**config.mk**
```make
export PLATFORM = asap7
export DESIGN_NAME = se_array_loader_flat
export DESIGN_NICKNAME = d
export VERILOG_FILES = /design/src/rtl/se_array_loader_if.sv /design/src/rtl/se_array_loader.sv /design/src/flat_wrapper.sv
export SDC_FILE = /design/constraint.sdc
export NUM_CORES = 1
export LEC_CHECK = 0
export BUFFER_PORTS_ARGS = -buffer_cell BUFx3_ASAP7_75t_R
export CORE_MARGIN = 1.5
export CORE_UTILIZATION = 35
export CORNER = BC
export CTS_CLUSTER_SIZE = 12
export DETAILED_ROUTE_END_ITERATION = 8
export SLEW_MARGIN = 20
export SYNTH_ARGS = -nofsm -noshare
export SYNTH_HDL_FRONTEND = slang
export SYNTH_SLANG_ARGS = --single-unit
```
**constraint.sdc**
```tcl
# times in ps, capacitances in fF
create_clock -name clk -period 390 [get_ports clk]
set_input_delay 19.5 -clock clk [delete_from_list [all_inputs] [get_ports clk]]
set_output_delay 19.5 -clock clk [all_outputs]
set_load 3 [all_outputs]
```
**src/rtl/se_array_loader_if.sv**
```systemverilog
// Valid/ready element stream that feeds se_array_loader.
// The master is the element source and the slave is the loader.
interface se_array_loader_if #(
  parameter int DATAWIDTH = 8
);
  logic [DATAWIDTH-1:0] in_data;
  logic                 in_valid;
  logic                 in_ready;
  logic                 in_last;

  modport master (output in_data, output in_valid, output in_last, input in_ready);
  modport slave  (input in_data, input in_valid, input in_last, output in_ready);
endinterface

```
**src/rtl/se_array_loader.sv**
```systemverilog
// Packs a valid/ready element stream into the even-odd sorter's flattened array bus and launches it.
// Optional feature macro SE_LOADER_PAD_SHORT_EN: in_last closes a short frame, padding the tail with PAD_VALUE.
module se_array_loader #(
  parameter int                   ARRAYLENGTH = 10,
  parameter int                   DATAWIDTH   = 8,
  parameter logic [DATAWIDTH-1:0] PAD_VALUE   = '0
) (
  input  logic                                 clk,
  input  logic                                 rst,
  se_array_loader_if.slave                     s_in,
  output logic [0:ARRAYLENGTH*DATAWIDTH-1]     array_out,
  output logic                                 valid_out,
  input  logic                                 sort_done,
  output logic                                 busy,
  output logic [$clog2(ARRAYLENGTH+1)-1:0]     fill_count,
  output logic                                 short_err
);

  localparam int unsigned CW = $clog2(ARRAYLENGTH + 1);
  localparam logic [CW-1:0] LAST_SLOT = CW'(ARRAYLENGTH - 1);

  if (ARRAYLENGTH < 2 || $bits(PAD_VALUE) != DATAWIDTH) begin : g_param_check
    $error("se_array_loader: ARRAYLENGTH must be >= 2 and PAD_VALUE DATAWIDTH bits wide");
  end

  typedef enum logic [1:0] {
    S_FILL,
    S_LAUNCH,
    S_WAIT
  } state_t;

  state_t                           r_state;
  state_t                           w_next;
  logic [CW-1:0]                    r_fill;
  logic [0:ARRAYLENGTH*DATAWIDTH-1] r_array;
  logic                             r_short_err;
  logic                             w_xfer;
  logic                             w_last_slot;
  logic                             w_close;

  always_comb begin
    w_xfer      = s_in.in_valid && s_in.in_ready;
    w_last_slot = (r_fill == LAST_SLOT);
`ifdef SE_LOADER_PAD_SHORT_EN
    w_close     = w_xfer && (w_last_slot || s_in.in_last);
`else
    w_close     = w_xfer && w_last_slot;
`endif
  end

  always_ff @(posedge clk) begin
    if (rst) begin
      r_state <= S_FILL;
    end else begin
      r_state <= w_next;
    end
  end

  always_comb begin
    w_next = r_state;
    unique case (r_state)
      S_FILL:   if (w_close) w_next = S_LAUNCH;
      S_LAUNCH: w_next = S_WAIT;
      S_WAIT:   if (sort_done) w_next = S_FILL;
      default:  w_next = S_FILL;
    endcase
  end

  always_comb begin
    s_in.in_ready = (r_state == S_FILL) && !rst;
    valid_out     = (r_state == S_LAUNCH);
    busy          = (r_state != S_FILL);
    array_out     = r_array;
    fill_count    = r_fill;
    short_err     = r_short_err;
  end

  // Slot k sits at bits [k*DATAWIDTH +: DATAWIDTH]; with the ascending range slot 0 is the MSB end.
  always_ff @(posedge clk) begin
    if (rst) begin
      r_fill      <= '0;
      r_array     <= '0;
      r_short_err <= 1'b0;
    end else begin
`ifdef SE_LOADER_PAD_SHORT_EN
      r_short_err <= 1'b0;
`else
      r_short_err <= w_xfer && s_in.in_last && !w_last_slot;
`endif
      if (w_xfer) begin
        for (int unsigned j = 0; j < ARRAYLENGTH; j++) begin
          if (CW'(j) == r_fill) begin
            r_array[j*DATAWIDTH +: DATAWIDTH] <= s_in.in_data;
          end
`ifdef SE_LOADER_PAD_SHORT_EN
          else if (s_in.in_last && (CW'(j) > r_fill)) begin
            r_array[j*DATAWIDTH +: DATAWIDTH] <= PAD_VALUE;
          end
`endif
        end
        r_fill <= w_close ? '0 : r_fill + 1'b1;
      end
    end
  end

endmodule
```
**src/flat_wrapper.sv**
```systemverilog
// flat-port wrapper written by rule: the top's interface ports become plain ports
module se_array_loader_flat 
#(
  parameter int                   ARRAYLENGTH = 10,
  parameter int                   DATAWIDTH   = 8,
  parameter logic [DATAWIDTH-1:0] PAD_VALUE   = '0
)
  (clk, rst, array_out, valid_out, sort_done, busy, fill_count, short_err, s_in_in_data, s_in_in_valid, s_in_in_last, s_in_in_ready);
  se_array_loader_if #(.DATAWIDTH(DATAWIDTH)) s_in_i ();
  input  logic clk;
  input  logic rst;
  output logic [0:ARRAYLENGTH*DATAWIDTH-1] array_out;
  output logic valid_out;
  input  logic sort_done;
  output logic busy;
  output logic [$clog2(ARRAYLENGTH+1)-1:0] fill_count;
  output logic short_err;
  input wire logic [$bits(s_in_i.in_data)-1:0] s_in_in_data;
  input wire logic [$bits(s_in_i.in_valid)-1:0] s_in_in_valid;
  input wire logic [$bits(s_in_i.in_last)-1:0] s_in_in_last;
  output wire logic [$bits(s_in_i.in_ready)-1:0] s_in_in_ready;
  assign s_in_i.in_data = s_in_in_data;
  assign s_in_i.in_valid = s_in_in_valid;
  assign s_in_i.in_last = s_in_in_last;
  assign s_in_in_ready = s_in_i.in_ready;
  se_array_loader #(.ARRAYLENGTH(ARRAYLENGTH), .DATAWIDTH(DATAWIDTH), .PAD_VALUE(PAD_VALUE)) u_core (.clk(clk), .rst(rst), .s_in(s_in_i), .array_out(array_out), .valid_out(valid_out), .sort_done(sort_done), .busy(busy), .fill_count(fill_count), .short_err(short_err));
endmodule
```
==> results of run 1 <==
==> power by group <==
part / leakage (uW) / switching (uW) / internal [uW]
clock network: 0.00149 / 112 / 112
logic: 0.0281 / 30.5 / 21.0
registers: 0.0143 / 4.07 / 342
==> per-layer routing <==
metal	track usage [%]	up-vias	part of all wire (%)
M1	-	1580	-
M2	15.0	2061	43
M3	11.6	247	44
M4	2.99	57	9.5
M5	1.88	0	3.3
M6	0	0	0
M7	0	-	0
==> timing repair <==
action / in CTS / in global routing
hold buffers: 13 / 0
endpoints found under the hold margin: 30 / 0
resized for setup: 0 / 0
==> critical path: stages, from the launching register on <==
cell and delay, ps:
DFFHQNx1 48, AND2x4 21, INVx6 7, OR5x1 70
NOR2x1 41, OA211x2 28
==> layout by cell type (no fill, tap or decap), drive strengths merged <==
cell type	instances
INV	96
AND4	1
NOR2	13
BUF	129
AND2	8
NAND2	24
NOR3	1
XNOR2	1
AO21	19
OR4	1
OAI21	1
OR2	2
OA21	2
AND3	26
AOI21	1
AND5	2
DFFHQN	87
AOI211	15
OR3	33
OR5	3
OA211	57
==> area by class of cell <==
| type | count | area [um2] | area share, % |
|---|---|---|---|
| Multi-Input combinational cell | 210 | 22.0 | 33.4 |
| Clock inverter | 1 | 0.0729 | 0.111 |
| Clock buffer | 15 | 1.81 | 2.74 |
| Tap cell | 90 | 2.62 | 3.98 |
| Sequential cell | 87 | 25.4 | 38.5 |
| Timing Repair Buffer | 114 | 9.78 | 14.8 |
| Inverter | 95 | 4.26 | 6.45 |
==> metrics by stage <==
stage,instance area [um2],worst slack (ps),hold slack (ps)
floorplan,54.5,198,19.0
global route,66.0,156,0.227
finish,66.0,163,3.32
global placement,63.1,133,31.4
CTS,66.0,163,1.38
detailed placement,63.1,127,31.0
==> kinds of logic after synthesis <==
kind of cell | count (synthesis) | synth area share, %
xor gates and xnor gates | 1 | 0.294
AOI/OAI and AO/OA | 95 | 20.9
and+or+nand+nor | 114 | 19.3
buffers and inverters | 125 | 13.0
DFF | 87 | 46.6
==> path summary, 6_finish.rpt <==
| check | endpoint | cells past startpoint | start | slack, ps |
|---|---|---|---|---|
| min reg2reg | u_core.array_out[11] | 1 | u_core.array_out[11] | 41 |
| max | u_core.array_out[50] | 5 | u_core.r_state[1] | 163 |
| min | u_core.fill_count[0] | 3 | s_in_in_valid | 3 |
| max reg2reg | u_core.array_out[50] | 5 | u_core.r_state[1] | 163 |
==> flip-flops by register name (all words and copies together) (netlist names) <==
name and cells:
u_core.array_out 80, u_core.fill_count 4, u_core.r_state 2, u_core.short_err 1
==> results.yml, run 1 <==
global_routing:
  grt_pass1_vias: 3603
  grt_usage_pct: 6.44
  grt.overflow.total: 0
  grt_pass1_wl_um: 1950
  grt_max_degree: 47
place:
  routabilityCongestion: 0.555
  post-place-cells: 583
  port_buffers: 100
  hpwl_um: 903
synthesis:
  synth_cell_types: 30
  yosys.area.top_type: "DFFHQNx1"
  netlist_instances: 422
  yosysSeqAreaShare_pct: 46.6
  synth_nets: 435
  yosysTopAreaCellShare_pct: 46.6
  syn_area_um2: 54.5
  yosysMostFrequentCell: "INVx1"
  synth_seq_cells: 87
  synth_flop_cell: "DFFHQNx1"
  yosys_warnings: 1
  async_flop_share_pct: 0
  synth.area.top_cells: "DFFHQNx1 (47%), OA211x2 (12%), INVx1 (7.4%), OR3x1 (5.1%), AOI211x1 (4.8%)"
  synth_commonest_cells: "INVx1 (92), DFFHQNx1 (87), OA211x2 (57)"
  avgSynthCellArea_um2: 0.129
power_and_ir_drop:
  finalPower_uw: 622
  p_per_area_nw_per_um2: 9430
  vdd_drop_max_mv: 2.03
  leakagePower_uw: 0.0439
hold_path:
  min_path_type: "input port to flop"
worst_setup_path:
  cp_max_fo: 18
  critPathKind: "flop to flop"
  arrival_ps: 268
  worstPathRequired_ps: 431
  start_kind: "flop"
  worstSetupEndpointType: "flop"
clock_network:
  cts_tree: "done"
  ctsHtreeMaxLevel: 3
  clock_path_buffers: 2
  postCtsSetupRepairBufs: 0
  clk_transition_reported_paths_ps: 19
  root_buffer: "BUFx4"
  clock_sinks: 87
  clock_latency_ps: 48
  numCtsBuffers: 9
routing:
  routed_via_density: 6.45
  drt_first_pass_iters: 4
  num_vias: 3945
  route.m3.wl_um: 560
  wl_m2_um: 545
  m4WireLength_um: 121
  drtIter0Drc: 96
  remaining_drc_errors: 0
  detail-route-antenna-nets: 0
  wl_um: 1270
  routedWlPerCell_um: 2.07
die:
  die_area_um2: 239
  die_w_um: 15.5
  num_rows: 45
  initial_core_util_pct: 36.1
  core_area_um2: 151
  num_io_pins: 101
  die_h_um: 15.5
final_layout:
  area_delta_synth_final_pct: 21.1
  fill_cells: 772
  fin_nets: 530
  drive_above_1_share_pct: 39.5
  finish.utilization_pct: 43.7
  antenna_cells: 0
  finalNonFillerCells: 612
sta:
  hold_viol: 0
  min_period_ps: 227
  maxSlewHeadroom_pct: 68.2
  setup-violations-final: 0
  clock.fmax_ghz: 4.41
  period_share_pct: 58.2
  skew_ps: 2.73
  fin_tns_setup_ps: 0
  drv_slew: 0
  worst_pin_slew_ps: 102
  rsz0062_at_grt: "no"
job:
  cap_violations: 0
outcome:
  status: "completed"
No activity file was read; power rests on OpenSTA's default activity.
==> inputs of run 2 (changes only) <==
==> constraint.sdc (replaced) <==
# times in ps, capacitances in fF
create_clock -name clk -period 210 [get_ports clk]
set_input_delay 10.5 -clock clk [delete_from_list [all_inputs] [get_ports clk]]
set_output_delay 10.5 -clock clk [all_outputs]
set_load 3 [all_outputs]
==> results.yml, run 2 (synthesis gave the netlist of run 1 again) <==
final_layout:
  area_delta_synth_final_pct: 24.4
  antenna_cells: 0
  final_area_um2: 67.7
  fin_nets: 549
  final_cell_mix: "BUFx3 (110), INVx1 (92), DFFHQNx1 (87)"
  largest_reg_flops: 80
  ff_latch_area_um2: 25.4
  final_common_cell: "BUFx3"
  finish.utilization_pct: 44.9
  multi_input_area_um2: 22.0
  drive_above_1_share_pct: 41.6
  fill_cells: 797
global_routing:
  grt_pass1_wl_um: 1980
  gr-usage-m3_pct: 11.9
  grt_pass1_vias: 3770
  grt_usage_pct: 6.48
  top_usage_layer: "M2"
  use_m4_pct: 2.53
  grt.overflow.total: 0
  grt_max_degree: 52
  m2_usage_pct: 15.1
die:
  core_area_um2: 151
  die_h_um: 15.5
  initial_core_util_pct: 36.1
  die_area_um2: 239
  num_io_pins: 101
  die_w_um: 15.5
  num_rows: 45
clock_network:
  clock_sinks: 87
  ctsHtreeMaxLevel: 3
  cts_tree: "done"
  clock_path_buffers: 2
  numCtsBuffers: 9
  ctsResizeCount: 0
  root_buffer: "BUFx4"
  clk_transition_reported_paths_ps: 20
  clock_latency_ps: 48
routing:
  remaining_drc_errors: 0
  wl_um: 1280
  routedWlPerCell_um: 2.03
  num_vias: 4044
  route.m3.wl_um: 580
  drtIter0Drc: 165
  m4WireLength_um: 113
  wl_m2_um: 546
  routed_via_density: 6.41
  drt_first_pass_iters: 3
  detail-route-antenna-nets: 0
worst_setup_path:
  cp_max_fo: 8
  start_kind: "flop"
  cp_cell_sequence: "AND2x4, INVx6, OR5x1, BUFx3, NOR2x1, OA211x2"
  critPathSlowestCell: "OR5x1"
  worstSetupEndpointType: "flop"
  worstPathRequired_ps: 250
  slowest_delay_ps: 49
  critPathKind: "flop to flop"
  arrival_ps: 242
sta:
  rsz0062_at_grt: "no"
  skew_ps: 3.42
  setup-violations-final: 0
  period_share_pct: 96.0
  fin_tns_setup_ps: 0
  hold_viol: 0
  setup_ws_ps: 8.34
  drv_slew: 0
  worst_pin_slew_ps: 98.0
  clock.fmax_ghz: 4.96
  maxSlewHeadroom_pct: 69.4
  min_period_ps: 202
power_and_ir_drop:
  leakagePower_uw: 0.0459
  vdd_drop_max_mv: 4.29
  p_per_area_nw_per_um2: 17500
hold_path:
  min_path_type: "input port to flop"
place:
  hpwl_um: 912
  port_buffers: 100
  post_dp_cell_area_um2: 64.2
  place_ws_ps: 7.85
  routabilityCongestion: 0.546
outcome:
  status: "completed"
job:
  cap_violations: 0
-- run 2: cell types whose count changed in the layout (fill, tap and decap cells not counted), sizes merged --
cell / change
BUF: +19
-- run 2: layout make-up --
cell class | count | area share [%]
Multi-Input combinational cell | 210 | 32.5
Inverter | 95 | 6.28
Tap cell | 90 | 3.87
Clock inverter | 1 | 0.108
Sequential cell | 87 | 37.5
Clock buffer | 15 | 2.84
Timing Repair Buffer | 133 | 16.9
-- run 2: final timing paths --
| path | start | endpoint | slack (ps) | cells past startpoint |
|---|---|---|---|---|
| setup / recovery | u_core.r_state[0] | u_core.array_out[48] | 8 | 6 |
| hold / removal | s_in_in_data[6] | u_core.array_out[1] | 3 | 3 |
| setup reg to reg | u_core.r_state[0] | u_core.array_out[48] | 8 | 6 |
| hold reg to reg | u_core.array_out[78] | u_core.array_out[78] | 41 | 1 |
-- run 2: repair_timing --
item,4_1_cts,5_1_grt
endpoints found under the hold margin,36,4
setup buffers,0,0
hold buffers,18,3
-- run 2: critical path, delay by kind of cell (launching register included) --
family	cells	cell delay, ps
AND/OR/NAND/NOR	3	91
flip-flops	1	43
buffers and inverters	2	30
AO/OA/AOI/OAI	1	27
-- run 2: power by group --
| group | internal [uW] | leakage (uW) | switching, uW | total [uW] |
|---|---|---|---|---|
| clock network | 229 | 0.00164 | 211 | 441 |
| logic | 43.4 | 0.0300 | 58.5 | 102 |
| registers | 634 | 0.0143 | 7.36 | 642 |
-- run 2: stage by stage --
stage / hold slack (ps) / total power (uW) / instances
6_report: 3.01 / 1180 / 631
5_1_grt: 1.13 / 1210 / 631
4_1_cts: 0.187 / 1190 / 628
3_5_place_dp: 21.7 / 761 / 594
3_3_place_gp: 21.6 / 761 / 594
2_1_floorplan: 9.96 / 731 / 422
-- run 2: routing by layer --
layer / part of all wire [%] / up-vias
M7: 0 / -
M6: 0 / 0
M5: 3.0 / 0
M4: 8.8 / 60
M3: 45 / 242
M2: 43 / 2124
M1: - / 1618
